--- config.mk ---
export PLATFORM = ihp-sg13g2
export DESIGN_NAME = ternary_serial_alu_ctrl
export DESIGN_NICKNAME = d
export VERILOG_FILES = /design/src/rtl/ternary_pkg.sv /design/src/rtl/ternary_trit_alu.sv /design/src/rtl/ternary_serial_alu_ctrl.sv
export SDC_FILE = /design/constraint.sdc
export NUM_CORES = 1
export LEC_CHECK = 0
export BUFFER_PORTS_ARGS = -buffer_cell sg13g2_buf_2
export CAP_MARGIN = 20
export CORE_MARGIN = 20
export CORE_UTILIZATION = 40
export DETAILED_ROUTE_END_ITERATION = 12
export GPL_TIMING_DRIVEN = 0
export SLEW_MARGIN = 40
export SYNTH_ARGS = -nofsm -noshare
export SYNTH_HDL_FRONTEND = slang
export SYNTH_SLANG_ARGS = --single-unit
--- constraint.sdc ---
create_clock -name clk -period 1.73 [get_ports clk]
set_input_delay 0.2595 -clock clk [delete_from_list [all_inputs] [get_ports clk]]
set_output_delay 0.2595 -clock clk [all_outputs]
set_load 0.03 [all_outputs]
--- src/rtl/ternary_pkg.sv ---
// Shared constants for the trit-serial ternary ALU: opcodes, trit codes and FSM states.
// Trit encoding {hi,lo}: 00=0, 01=1, 10=2, 11=illegal.
package ternary_pkg;

   typedef enum logic [1:0] {
      OP_MIN  = 2'b00,
      OP_MAX  = 2'b01,
      OP_CONS = 2'b10,
      OP_ANY  = 2'b11
   } op_e;

   localparam logic [1:0] T0   = 2'b00;
   localparam logic [1:0] T1   = 2'b01;
   localparam logic [1:0] T2   = 2'b10;
   localparam logic [1:0] TILL = 2'b11;

   typedef enum logic [1:0] {
      S_IDLE = 2'b00,
      S_RUN  = 2'b01,
      S_DONE = 2'b10
   } state_e;

   function automatic logic is_illegal(input logic [1:0] t);
      return t == TILL;
   endfunction

endpackage

--- src/rtl/ternary_trit_alu.sv ---
// Combinational single-trit ALU: MIN, MAX, CONSENSUS and ANY selected by op.
module ternary_trit_alu
   import ternary_pkg::*;
(
   input  logic [1:0] op,
   input  logic [1:0] x,
   input  logic [1:0] y,
   output logic [1:0] z
);

   logic [1:0] t_min, t_max, t_cons, t_any;

   // Legal trit codes order numerically, so plain unsigned compare gives min/max.
   assign t_min  = (x < y) ? x : y;
   assign t_max  = (x > y) ? x : y;
   assign t_cons = (x == y) ? x : T1;

   always_comb begin
      // NOTE: every variable written here gets a default first so no latch is inferred.
      t_any = T1;
      if (x == y)       t_any = x;
      else if (x == T1) t_any = y;
      else if (y == T1) t_any = x;
   end

   always_comb begin
      z = t_min;
      unique case (op_e'(op))
         OP_MIN:  z = t_min;
         OP_MAX:  z = t_max;
         OP_CONS: z = t_cons;
         OP_ANY:  z = t_any;
         default: z = t_min;
      endcase
   end

endmodule

--- src/rtl/ternary_serial_alu_ctrl.sv ---
// Trit-serial sequencer: captures two packed ternary words, feeds one trit per cycle LSB first
// through ternary_trit_alu, then holds the packed result. Optional macro: TERNARY_ILLEGAL_CHECK_EN.
module ternary_serial_alu_ctrl
   import ternary_pkg::*;
#(
   parameter int TRITS = 8
) (
   input  logic               clk,
   input  logic               reset,
   input  logic               in_valid,
   output logic               in_ready,
   input  logic [1:0]         op,
   input  logic [2*TRITS-1:0] a,
   input  logic [2*TRITS-1:0] b,
   output logic               out_valid,
   input  logic               out_ready,
   output logic [2*TRITS-1:0] result,
   output logic               err
);

   localparam int              W    = 2 * TRITS;
   localparam int              CW   = $clog2(TRITS + 1);
   localparam logic [CW-1:0]   LAST = CW'(TRITS - 1);

   state_e        state, state_nxt;
   logic [W-1:0]  a_sr, b_sr;
   logic [1:0]    op_q;
   logic [CW-1:0] cnt;
   logic [1:0]    alu_z, res_trit;
   logic          accept;

   ternary_trit_alu u_alu (
      .op (op_q),
      .x  (a_sr[1:0]),
      .y  (b_sr[1:0]),
      .z  (alu_z)
   );

`ifdef TERNARY_ILLEGAL_CHECK_EN
   logic trit_bad;
   assign trit_bad = is_illegal(a_sr[1:0]) || is_illegal(b_sr[1:0]);
   assign res_trit = trit_bad ? T1 : alu_z;
`else
   assign res_trit = alu_z;
`endif

   assign accept = in_valid && in_ready;

   always_comb begin
      state_nxt = state;
      in_ready  = 1'b0;
      out_valid = 1'b0;
      unique case (state)
         S_IDLE: begin
            in_ready = 1'b1;
            if (in_valid) state_nxt = S_RUN;
         end
         S_RUN:  if (cnt == LAST) state_nxt = S_DONE;
         S_DONE: begin
            out_valid = 1'b1;
            if (out_ready) state_nxt = S_IDLE;
         end
         default: state_nxt = S_IDLE;
      endcase
   end

   always_ff @(posedge clk) begin
      if (reset) begin
         state  <= S_IDLE;
         cnt    <= '0;
         result <= '0;
         a_sr   <= '0;
         b_sr   <= '0;
         op_q   <= OP_MIN;
      end else begin
         state <= state_nxt;
         if (accept) begin
            a_sr <= a;
            b_sr <= b;
            op_q <= op;
            cnt  <= '0;
         end else if (state == S_RUN) begin
            a_sr   <= a_sr >> 2;
            b_sr   <= b_sr >> 2;
            // New trit enters at the MS end; after TRITS shifts trit 0 lands at bits [1:0].
            result <= W'({res_trit, result} >> 2);
            cnt    <= cnt + 1'b1;
         end
      end
   end

`ifdef TERNARY_ILLEGAL_CHECK_EN
   always_ff @(posedge clk) begin
      if (reset)                           err <= 1'b0;
      else if (accept)                     err <= 1'b0;
      else if (state == S_RUN && trit_bad) err <= 1'b1;
   end
`else
   assign err = 1'b0;
`endif

endmodule

-- Word-level counts from Yosys, hierarchy flattened
Index checks and enable logic that the tools add are counted.
Widths: inputs -> output; s select.
- latch bits: 0
- memories kept: 0
- output and inout bits: 19
- ROM bits: 0
- register bits after elaboration: 56
- RAM bits: 0
- bitwise operators: 1
- magnitude comparators: 2
- divide/modulo/power cells: 0
- shift operators: 0
- multipliers: 0
- multiplexer cells: 17
- eq/ne operators: 12
- reductions and logical operators: 7
- $add $sub $neg: 1
- operators with widths (cell ; number):
    $mux 16 ; 4
    $mux 2 ; 9
    $eq 2x1->1 const B ; 4
    $pmux 2 s4 ; 1
    $eq 2x2->1 const B ; 3
    $ne 2x2->1 const B ; 3
    $pmux 2 s3 ; 1
    $add 4x1->4 const B ; 1
    $eq 4x3->1 const B ; 1
    $logic_not 2->1 ; 2
    $reduce_and 3->1 ; 1
    $eq 2x2->1 ; 1
    $gt 2x2->1 ; 1
    $lt 2x2->1 ; 1
    $mux 1 ; 2
    $reduce_and 2->1 ; 1
    $reduce_bool 2->1 ; 1
    $reduce_or 2->1 ; 1
    $logic_and 1x1->1 ; 1
    $not 1->1 ; 1

-- Depth between registers and ports, before layout
Gate-level depths: netlist of run 1.
- depth in word-level cells: 5
- mapped depth: 6
- depth with buffers taken out: 4

-- Cells and area by module
Synthesis of run 1 repeated with hierarchy kept, for this count alone.
- cells, all modules: 365
- area, all modules: 5629.0 um^2
- by module, submodules not included (module ; cells an instance ; area each (um^2) ; instances ; seq. area each (um^2)):
    ternary_serial_alu_ctrl ; 342 ; 5409.5 ; 1 ; 2743.4
    ternary_trit_alu ; 23 ; 219.5 ; 1 ; 0.0

-- Least setup slack after synthesis of run 1
Ideal clock, no wire load.
- path type: register to register
- from: register state[1]
- to: register a_sr[5]
- path buffers: 2
- cell stages (with the launch flop): 7
- setup time: 0.128 ns
- setup slack: 0.761 ns
- arrival time: 0.841 ns
- clock period less this slack: 0.969 ns
- data required time: 1.602 ns
- cell sequence: dfrbpq_1 -> nor2_2 -> and2_2 -> buf_8 -> buf_8 -> a22oi_1 -> a21oi_2
- longest elaborated chain between the ends: 4
- RTL lines (item ; line ; source):
    start, declared ; ternary_serial_alu_ctrl.sv:25 ; state_e state, state_nxt;
    start signal, assigned ; ternary_serial_alu_ctrl.sv:76 ; state <= state_nxt;
    $logic_not 2->1 (*) ; ternary_serial_alu_ctrl.sv:53 ; unique case (state)
    $mux 1 (*) ; ternary_serial_alu_ctrl.sv:53 ;
    via in_ready ; ternary_serial_alu_ctrl.sv:11 ; output logic in_ready,
    $logic_and 1x1->1 (*) ; ternary_serial_alu_ctrl.sv:47 ; assign accept = in_valid && in_ready;
    $mux 16 or $reduce_bool 2->1 (tied branches) ; -- ;
    end signal, assigned ; ternary_serial_alu_ctrl.sv:83 ; a_sr <= a_sr >> 2;
    end, declared ; ternary_serial_alu_ctrl.sv:26 ; logic [W-1:0] a_sr, b_sr;
The timed path passes the listed nets; every way through them passes the cells marked *.
A chain may end at the register's enable or synchronous reset.

-- Worst setup path in the final report of run 1
- from: register state[0]
- to: register a_sr[11]
- longest elaborated chain between the ends: 4
- RTL lines (item ; line):
    $logic_not 2->1 ; ternary_serial_alu_ctrl.sv:53
    $mux 1 ; ternary_serial_alu_ctrl.sv:53
    $logic_and 1x1->1 ; ternary_serial_alu_ctrl.sv:47
    $mux 16 or $reduce_bool 2->1 (tied branches) ; --
Parallel ways exist; a longest one is shown, timed or not.

==> results.py, run 1 <==
metrics = {
    "outcome": {
        "status": "finished, final reports clean",
    },
    "cells_and_area": {
        "multi_input_area_um2": 1910,
        "insertedDiodeCount": 0,
        "seqCellArea_um2": 2740,
        "fillers": 690,
        "fin_nets": 458,
        "drive_gt1_share_pct": 28.9,
        "area_growth_pct": 23.7,
    },
    "yosys": {
        "synth_top_cell_area_share_pct": 55.1,
        "synth_top_area_cell": "dfrbpq_1",
        "synthCells": 278,
        "synth_most_common_cell": "dfrbpq_1",
        "synth.avg_cell_area_um2": 17.9,
        "yosys_most_used_dff": "dfrbpq_1",
        "synth.distinct_cells": 30,
        "yosysSeqAreaShare_pct": 55.1,
        "ys_top_cells_by_count": "dfrbpq_1 (56), nand2_1 (48), a21oi_1 (34)",
        "ys_warn_count": 1,
        "synth-seq-cells": 56,
        "synthesis.area_um2": 4980,
        "synth_area_leaders": "dfrbpq_1 (55%), nand2_1 (7.0%), a21oi_1 (6.2%), a21oi_2 (6.1%), a22oi_1 (6.1%)",
    },
    "detailed_routing": {
        "drt_pre_antenna_iters": 4,
        "totalWireLength_mm": 9.91,
        "postRouteAntennaNets": 0,
        "routedWlPerCell_um": 23.7,
        "drt_iter0_drc": 92,
        "num_vias": 2239,
        "drcViolationCount": 0,
        "avgViaCountPerCell": 5.36,
    },
    "clock_network": {
        "cts_tree": "done",
        "postCtsSetupRepairBufs": 0,
        "cts_inserted_buffers": 9,
        "cts_sinks": 56,
        "clockBufferDepth": 2,
        "cts-resized-gates": 0,
        "htreeDepth": 3,
        "postCtsHoldBufs": 0,
        "clkTransAtPathRegs_ps": 50,
        "cts_root_buf": "buf_4",
        "worstSkewPairLatency_ps": 240,
    },
    "sta": {
        "setup_viol": 0,
        "hold_violations": 0,
        "drv_slew": 0,
        "max_freq_ghz": 0.702,
        "tightest_slew_ps": 278,
        "fin_crit_ps": 1420,
        "rsz0062_at_grt": "no",
        "fanout_violations": 0,
        "finClkSkew_ps": 4.52,
        "period_share_pct": 82.4,
        "tns_ps": 0,
        "whs_ps": 192,
        "slew_headroom_pct": 88.9,
    },
    "worst_setup_path": {
        "cp.arrival_ps": 1540,
        "cp.required_ps": 1850,
        "cp_max_fo": 8,
        "critPathKind": "flip-flop to flip-flop",
        "crit_path_end_kind": "flip-flop",
        "critPathLaunchType": "flip-flop",
    },
    "pwr": {
        "power.internal_mw": 2.10,
        "ir_worst_vdd_mv": 5.54,
        "p_leak_nw": 377,
        "share_comb_of_total_power_pct": 9.5,
        "p_total_mw": 2.53,
        "pwr-share-clk_pct": 18.0,
        "power-per-cell-area_nw_per_um2": 411,
        "swShare_pct": 17.0,
        "p_sw_mw": 0.429,
        "power_frac_seq_pct": 72.5,
    },
    "floorplan": {
        "start_util_pct": 42.3,
        "core_um2": 11800,
        "die_w_um": 152,
        "io_pins": 57,
        "taps": 0,
        "rows": 28,
        "fp.dieH_um": 152,
        "die_area_um2": 23000,
    },
    "run": {
        "drv_cap": 0,
    },
    "place": {
        "port_buffers": 55,
        "hpwl_mm": 7.98,
        "place_congestion": 0.521,
    },
    "global_routing": {
        "grt_pass1_wl_mm": 15.7,
        "grt_pass1_vias": 2418,
        "grtUsageTotal_pct": 6.05,
        "grt_max_degree": 9,
        "antenna_found_initial": 0,
        "grt.overflow.total": 0,
    },
    "hold_path": {
        "worstHoldPathType": "primary input to flip-flop",
    },
}
[per-layer routing]
metal / global-route usage [%] / wire length (um)
Metal2: 15.1 / 5310
Metal3: 9.72 / 4480
Metal4: 0 / 124
Metal5: 0 / 0
[kinds of logic after synthesis]
group                  after synthesis  share of synthesized area, %
AO/OA/AOI/OAI                       91                          20.3
XOR/XNOR                             3                         0.875
buffers and inverters               26                          6.23
flip-flops                          56                          55.1
other                                2                         0.292
AND/OR/NAND/NOR                    100                          17.2
[through the flow]
| step | instances | utilization, % | cell area (um^2) | setup WS (ps) |
|---|---|---|---|---|
| 2_1_floorplan | 333 | - | 5380 | 761 |
| 3_3_place_gp | 388 | 49.9 | 5880 | 679 |
| 3_5_place_dp | 409 | 51.2 | 6030 | 294 |
| 4_1_cts | 418 | 52.3 | 6160 | 273 |
| 5_1_grt | 418 | 52.3 | 6160 | 185 |
| 6_report | 418 | 52.3 | 6160 | 305 |
[critical path: stages, from the launching register on]
cell,delay (ps)
dfrbpq_1,250
nor2b_2,170
buf_8,100
buf_1,190
buf_2,160
buf_1,210
a22oi_1,150
a21oi_2,80
[path summary, 6_finish.rpt]
| kind | slack (ps) | startpoint | depth (start not counted) | to |
|---|---|---|---|---|
| max | 310 | state[0] | 7 | a_sr[11] |
| min | 190 | a[15] | 3 | a_sr[15] |
| max reg2reg | 310 | state[0] | 7 | a_sr[11] |
| min reg2reg | 300 | result[0] | 2 | result[0] |
[power by group through the flow]
stage | logic, mW | clock network [mW] | registers, mW
after CTS | 0.243 | 0.473 | 1.84
final | 0.241 | 0.455 | 1.84
after detailed placement | 0.242 | 0 | 1.86
after global placement | 0.223 | 0 | 1.86
after global routing | 0.269 | 0.517 | 1.84
after floorplan | 0.154 | 0 | 1.86
[cell usage in the layout (no fill, tap or decap)]
cell type / netlist / layout
nor4_1: 3 / 3
nand2_2: 20 / 20
buf_2: 5 / 60
and2_1: 1 / 1
and2_2: 1 / 1
or2_1: 1 / 1
buf_4: 1 / 10
a21oi_2: 21 / 21
nor3_1: 6 / 6
tielo: 1 / 1
a221oi_1: 3 / 3
nor2b_2: 1 / 1
nor2_2: 1 / 1
tiehi: 1 / 56
nand3_1: 5 / 5
dfrbpq_1: 56 / 56
buf_1: 8 / 29
a22oi_1: 28 / 28
a21o_1: 1 / 1
xnor2_1: 1 / 1
nor2b_1: 3 / 3
xor2_1: 2 / 2
nand4_1: 1 / 1
a21oi_1: 34 / 34
nand2_1: 48 / 48
inv_1: 5 / 5
nor2_1: 7 / 7
buf_8: 7 / 7
o21ai_1: 4 / 4
nand2b_1: 2 / 2
[area by class of cell]
class | instances | area share (%)
Tie cell | 57 | 6.71
Buffer | 21 | 4.59
Multi-Input combinational cell | 194 | 31.0
Timing Repair Buffer | 76 | 10.6
Inverter | 5 | 0.442
Sequential cell | 56 | 44.5
Clock buffer | 9 | 2.12
[sequential cells by signal (all words and copies together), names as in the netlist]
signal	cells
cnt	4
b_sr	16
a_sr	16
state	2
result	16
op_q	2
No activity file was read; power rests on OpenSTA's default activity.
==> inputs of run 2 (changes only) <==
==> constraint.sdc (replaced) <==
create_clock -name clk -period 1.4 [get_ports clk]
set_input_delay 0.21 -clock clk [delete_from_list [all_inputs] [get_ports clk]]
set_output_delay 0.21 -clock clk [all_outputs]
set_load 0.03 [all_outputs]
==> run 2 against run 1 <==
Core utilization is 0.11 points higher; global-route usage hardly changed; hold slack worse by 49 ps; register-to-register slack worse by 210 ps; maximum frequency is 9.0% higher; count of clock-buffer cells in the layout stayed put; highest routed layer unchanged; via count is 0.49% lower; clock power is 24% higher; sequential power is 23% higher; die area stayed put; cell count stayed put.
==> results.py, run 2 (synthesized netlist as in run 1, its figures left out) <==
metrics = {
    "outcome": {
        "status": "finished, final reports clean",
    },
    "worst_setup_path": {
        "startpoint": "state[1]",
        "crit_path_end_kind": "flip-flop",
        "r2r_slack_ps": 90,
        "r2r-end": "b_sr[15]",
        "crit_chain": "nor2_2 > and2_2 > buf_8 > buf_2 > buf_8 > buf_1 > nand2_1 > a21oi_1",
        "crit_path_end": "b_sr[15]",
        "slowest_stage": "dfrbpq_1",
        "cp.arrival_ps": 1420,
        "cp_max_fo": 8,
        "cpLargestDelayFamily": "buffers and inverters",
        "critPathLaunchType": "flip-flop",
        "reg2regPathDepth": 8,
        "critPathMostFrequentCell": "buf_8",
        "cp.required_ps": 1510,
        "critPathKind": "flip-flop to flip-flop",
        "r2r_start": "state[1]",
        "cp_num_cells": 8,
        "slowest_delay_ps": 250,
        "critPathBufInv": 4,
    },
    "floorplan": {
        "die_area_um2": 23000,
        "taps": 0,
        "core_um2": 11800,
        "start_util_pct": 42.3,
        "rows": 28,
        "fp.dieH_um": 152,
        "die_w_um": 152,
        "io_pins": 57,
    },
    "sta": {
        "hold_violations": 0,
        "finClkSkew_ps": 4.66,
        "max_freq_ghz": 0.765,
        "whs_ps": 143,
        "fin_crit_ps": 1310,
        "period_share_pct": 93.4,
        "fin_ws_ps": 92.4,
        "fanout_violations": 0,
        "slew_headroom_pct": 90.0,
        "tightest_slew_ps": 250,
        "setup_viol": 0,
        "drv_slew": 0,
        "rsz0062_at_grt": "no",
    },
    "cells_and_area": {
        "final_cells": 418,
        "reg_top3": "a_sr x16, b_sr x16, result x16",
        "drive_gt1_share_pct": 30.6,
        "layout_commonest_cell": "buf_2",
        "area_growth_pct": 24.0,
        "insertedDiodeCount": 0,
        "final_cell_mix": "buf_2 (67), dfrbpq_1 (56), tiehi (56), nand2_1 (48), a21oi_1 (34)",
        "stdcell_area_um2": 6170,
        "fin_nets": 458,
    },
    "detailed_routing": {
        "drt_iter0_drc": 105,
        "postRouteAntennaNets": 0,
        "avgViaCountPerCell": 5.33,
        "num_vias": 2228,
        "drcViolationCount": 0,
        "routedWlPerCell_um": 23.7,
        "totalWireLength_mm": 9.92,
        "drt_pre_antenna_iters": 4,
    },
    "place": {
        "placed_cells": 409,
        "port_buffers": 55,
        "place_area_um2": 6030,
        "hpwl_mm": 7.98,
        "place_ws_ps": -35.8,
        "place_congestion": 0.521,
    },
    "clock_network": {
        "cts_root_buf": "buf_4",
        "cts_sinks": 56,
        "htreeDepth": 3,
        "worstSkewPairLatency_ps": 240,
        "clockBufferDepth": 2,
        "cts_inserted_buffers": 9,
        "cts_tree": "done",
        "clkTransAtPathRegs_ps": 50,
    },
    "global_routing": {
        "grt_pass1_vias": 2417,
        "grt.overflow.total": 0,
        "grt_max_degree": 9,
        "antenna_found_initial": 0,
        "grt_pass1_wl_mm": 15.6,
        "grtUsageTotal_pct": 6.05,
    },
    "pwr": {
        "ir_worst_vdd_mv": 6.89,
        "power-per-cell-area_nw_per_um2": 508,
        "p_leak_nw": 377,
    },
    "hold_path": {
        "worstHoldPathType": "primary input to flip-flop",
    },
    "run": {
        "drv_cap": 0,
    },
}
==> run 2: cell types whose count changed in the layout (fill, tap and decap cells not counted) <==
cell	previous run	this run
buf_1	29	22
buf_2	60	67
==> run 2: tightest hold or removal path, cell delays in order <==
cell and delay (ps):
buf_2 60, nand2_1 30, a21oi_1 50
==> run 2: timing repair <==
action | 4_1_cts | 5_1_grt
gates resized for setup | 4 | 3
setup buffers | 0 | 0
endpoints found under the hold margin | 0 | 0
endpoints found under the setup margin | 19 | 9
hold buffers | 0 | 0
gates cloned | 0 | 0
==> run 2: final cells by class <==
class | count | area, um^2
plain buffers | 21 | 283
clock buffers | 9 | 131
fillers | 686 | 5610
inverters | 5 | 27.2
multi-input cells | 194 | 1910
flip-flops and latches | 56 | 2740
tie cells | 57 | 414
repair buffers | 76 | 664
==> run 2: where the power goes <==
part / switching, mW / total, mW / internal (mW)
sequential: 0.0332 / 2.27 / 2.24
clock: 0.325 / 0.563 / 0.237
combinational: 0.173 / 0.301 / 0.128
==> run 2: how the worst min path moves through the flow <==
stage / startpoint / end / slack (ps) / cells past startpoint
global route: b[14] / b_sr[14] / 130 / 3
finish: b[14] / b_sr[14] / 140 / 3
floorplan: b_sr[2] / b_sr[2] / 280 / 2
CTS: a[15] / a_sr[15] / 130 / 3
global placement: result[1] / result[1] / 290 / 2
detailed placement: a_sr[2] / a_sr[2] / 290 / 2
==> run 2: per-stage QoR <==
stage | utilization [%] | power, mW | setup TNS [ps]
after detailed placement | 51.2 | 2.60 | -146
final | 52.4 | 3.13 | 0
after global routing | 52.4 | 3.24 | 0
after floorplan | - | 2.49 | 0
after CTS | 52.3 | 3.16 | 0
after global placement | 49.9 | 2.57 | 0
==> run 2: per-layer routing <==
metal	wire length, um	vias to the layer above	GRT usage [%]
Metal3	4500	17	9.72
Metal2	5350	973	15.1
Metal4	65	0	0
Metal5	0	-	0
Metal1	-	1238	-
==> inputs of run 3 (changes only) <==
--- a/config.mk
+++ b/config.mk
@@ -8,9 +8,10 @@
 export BUFFER_PORTS_ARGS = -buffer_cell sg13g2_buf_2
 export CAP_MARGIN = 20
 export CORE_MARGIN = 20
-export CORE_UTILIZATION = 40
+export CORE_UTILIZATION = 55
 export DETAILED_ROUTE_END_ITERATION = 12
 export GPL_TIMING_DRIVEN = 0
+export PLACE_DENSITY = 0.81
 export SLEW_MARGIN = 40
 export SYNTH_ARGS = -nofsm -noshare
 export SYNTH_HDL_FRONTEND = slang
==> run 3 against run 2 <==
Cell area about the same; non-clock buffer count unchanged; critical endpoint is now a_sr[10]; setup slack got worse by 22 ps; highest routed layer is now Metal5.
==> results.py, run 3 (synthesized netlist as in run 1, its figures left out) <==
metrics = {
    "global_routing": {
        "grt_pass1_vias": 2383,
        "grtUsageTotal_pct": 7.88,
        "globalRoutemetal4Util_pct": 0,
        "gr-max-usage-layer": "Metal2",
        "grt_util_metal2_pct": 21.3,
        "grt_pass1_wl_mm": 15.6,
        "grt.overflow.total": 0,
        "grt_max_degree": 9,
        "grt.metal3_usage_pct": 11.5,
        "antenna_found_initial": 0,
    },
    "worst_setup_path": {
        "r2r-end": "a_sr[10]",
        "r2r_slack_ps": 70,
        "slowest_delay_ps": 250,
        "cp.arrival_ps": 1450,
        "cp_num_cells": 7,
        "r2r_start": "state[0]",
        "cpLargestDelayFamily": "buffers and inverters",
        "cp.required_ps": 1520,
        "cp_max_fo": 8,
        "reg2regPathDepth": 7,
        "critPathKind": "flip-flop to flip-flop",
        "crit_chain": "nor2b_2 > buf_8 > buf_2 > buf_2 > buf_1 > a22oi_1 > a21oi_2",
        "slowest_stage": "dfrbpq_1",
        "critPathMostFrequentCell": "buf_2",
        "critPathBufInv": 4,
        "critPathLaunchType": "flip-flop",
        "startpoint": "state[0]",
        "crit_path_end_kind": "flip-flop",
        "crit_path_end": "a_sr[10]",
    },
    "place": {
        "port_buffers": 55,
        "hpwl_mm": 7.97,
        "place_congestion": 0.516,
    },
    "cells_and_area": {
        "fin_nets": 458,
        "final_cell_mix": "buf_2 (65), dfrbpq_1 (56), tiehi (56), nand2_1 (48), a21oi_1 (34)",
        "seqCellArea_um2": 2740,
        "fillers": 406,
        "insertedDiodeCount": 0,
        "drive_gt1_share_pct": 30.1,
        "area_growth_pct": 23.9,
        "reg_top3": "a_sr x16, b_sr x16, result x16",
        "layout_commonest_cell": "buf_2",
        "multi_input_area_um2": 1910,
        "utilization_pct": 71.9,
    },
    "pwr": {
        "ir_worst_vdd_mv": 5.37,
        "p_leak_nw": 184,
        "power-per-cell-area_nw_per_um2": 509,
    },
    "detailed_routing": {
        "routedWlPerCell_um": 23.9,
        "drt_pre_antenna_iters": 4,
        "metal4_length_um": 222,
        "wl_metal3_mm": 4.18,
        "postRouteAntennaNets": 0,
        "num_vias": 2273,
        "totalWireLength_mm": 10.0,
        "avgViaCountPerCell": 5.44,
        "drt_iter0_drc": 115,
        "drcViolationCount": 0,
        "wl_metal2_mm": 5.56,
    },
    "run": {
        "drv_cap": 0,
    },
    "floorplan": {
        "start_util_pct": 58.1,
        "rows": 24,
        "core_um2": 8580,
        "die_area_um2": 18300,
        "fp.dieH_um": 135,
        "taps": 0,
        "die_w_um": 135,
        "io_pins": 57,
    },
    "sta": {
        "fanout_violations": 0,
        "setup_viol": 0,
        "tightest_slew_ps": 287,
        "whs_ps": 147,
        "period_share_pct": 95.0,
        "drv_slew": 0,
        "hold_violations": 0,
        "max_freq_ghz": 0.752,
        "fin_crit_ps": 1330,
        "finClkSkew_ps": 5.05,
        "slew_headroom_pct": 88.6,
        "rsz0062_at_grt": "no",
    },
    "clock_network": {
        "postCtsHoldBufs": 0,
        "clockBufferDepth": 2,
        "cts_root_buf": "buf_4",
        "postCtsSetupRepairBufs": 0,
        "htreeDepth": 3,
        "cts_tree": "done",
        "worstSkewPairLatency_ps": 240,
        "cts_sinks": 56,
        "cts_inserted_buffers": 9,
        "clkTransAtPathRegs_ps": 50,
    },
    "outcome": {
        "status": "finished, final reports clean",
    },
    "hold_path": {
        "worstHoldPathType": "primary input to flip-flop",
    },
}
-- run 3: changes by cell type in the layout (fill, tap and decap cells not counted) --
cell and delta:
buf_1 +2, buf_2 -2
-- run 3: metrics by stage --
step	setup slack, ps	instances	area, um^2	power, mW	setup TNS, ps
2_1_floorplan	431	333	5380	2.49	0
3_3_place_gp	364	388	5880	2.57	0
3_5_place_dp	-34.1	409	6030	2.60	-299
4_1_cts	10.1	418	6170	3.15	0
5_1_grt	11.2	418	6170	3.24	0
6_report	70.0	418	6170	3.14	0
-- run 3: worst min-delay path by stage --
| stage | start | to | slack (ps) | cells past startpoint |
|---|---|---|---|---|
| after floorplan | b_sr[2] | b_sr[2] | 280 | 2 |
| after global placement | result[1] | result[1] | 290 | 2 |
| after detailed placement | result[1] | result[1] | 290 | 2 |
| after CTS | b[15] | b_sr[15] | 140 | 3 |
| after global routing | op[1] | op_q[1] | 140 | 3 |
| final | op[0] | op_q[0] | 150 | 3 |
-- run 3: final cells by class --
type / count / share of cell area, %
repair buffers: 76 / 10.7
multi-input cells: 194 / 31.0
plain buffers: 21 / 4.59
tie cells: 57 / 6.70
inverters: 5 / 0.441
flip-flops and latches: 56 / 44.5
clock buffers: 9 / 2.12
-- run 3: worst register-to-register path: cells and delay by family (launching register included) --
kind                   cells  stage delay [ps]
DFF                        1              250
buffers and inverters      4              570
and+or+nand+nor            1              170
AOI/OAI and AO/OA          2              230
-- run 3: what timing repair did --
| item | 4_1_cts | 5_1_grt |
|---|---|---|
| setup endpoints to repair | 14 | 21 |
| hold endpoints to repair | 0 | 0 |
| pin swaps | 0 | 0 |
| cloned | 0 | 0 |
| gates resized for setup | 2 | 3 |
-- run 3: where the power goes --
| part | switching, mW | internal [mW] |
|---|---|---|
| clock | 0.329 | 0.237 |
| combinational | 0.177 | 0.127 |
| sequential | 0.0359 | 2.24 |
-- run 3: metal layers --
| layer | vias to the layer above | part of all wire, % |
|---|---|---|
| Metal1 | 1231 | - |
| Metal4 | 2 | 2.2 |
| Metal2 | 995 | 56 |
| Metal3 | 45 | 42 |
| Metal5 | - | 0.38 |
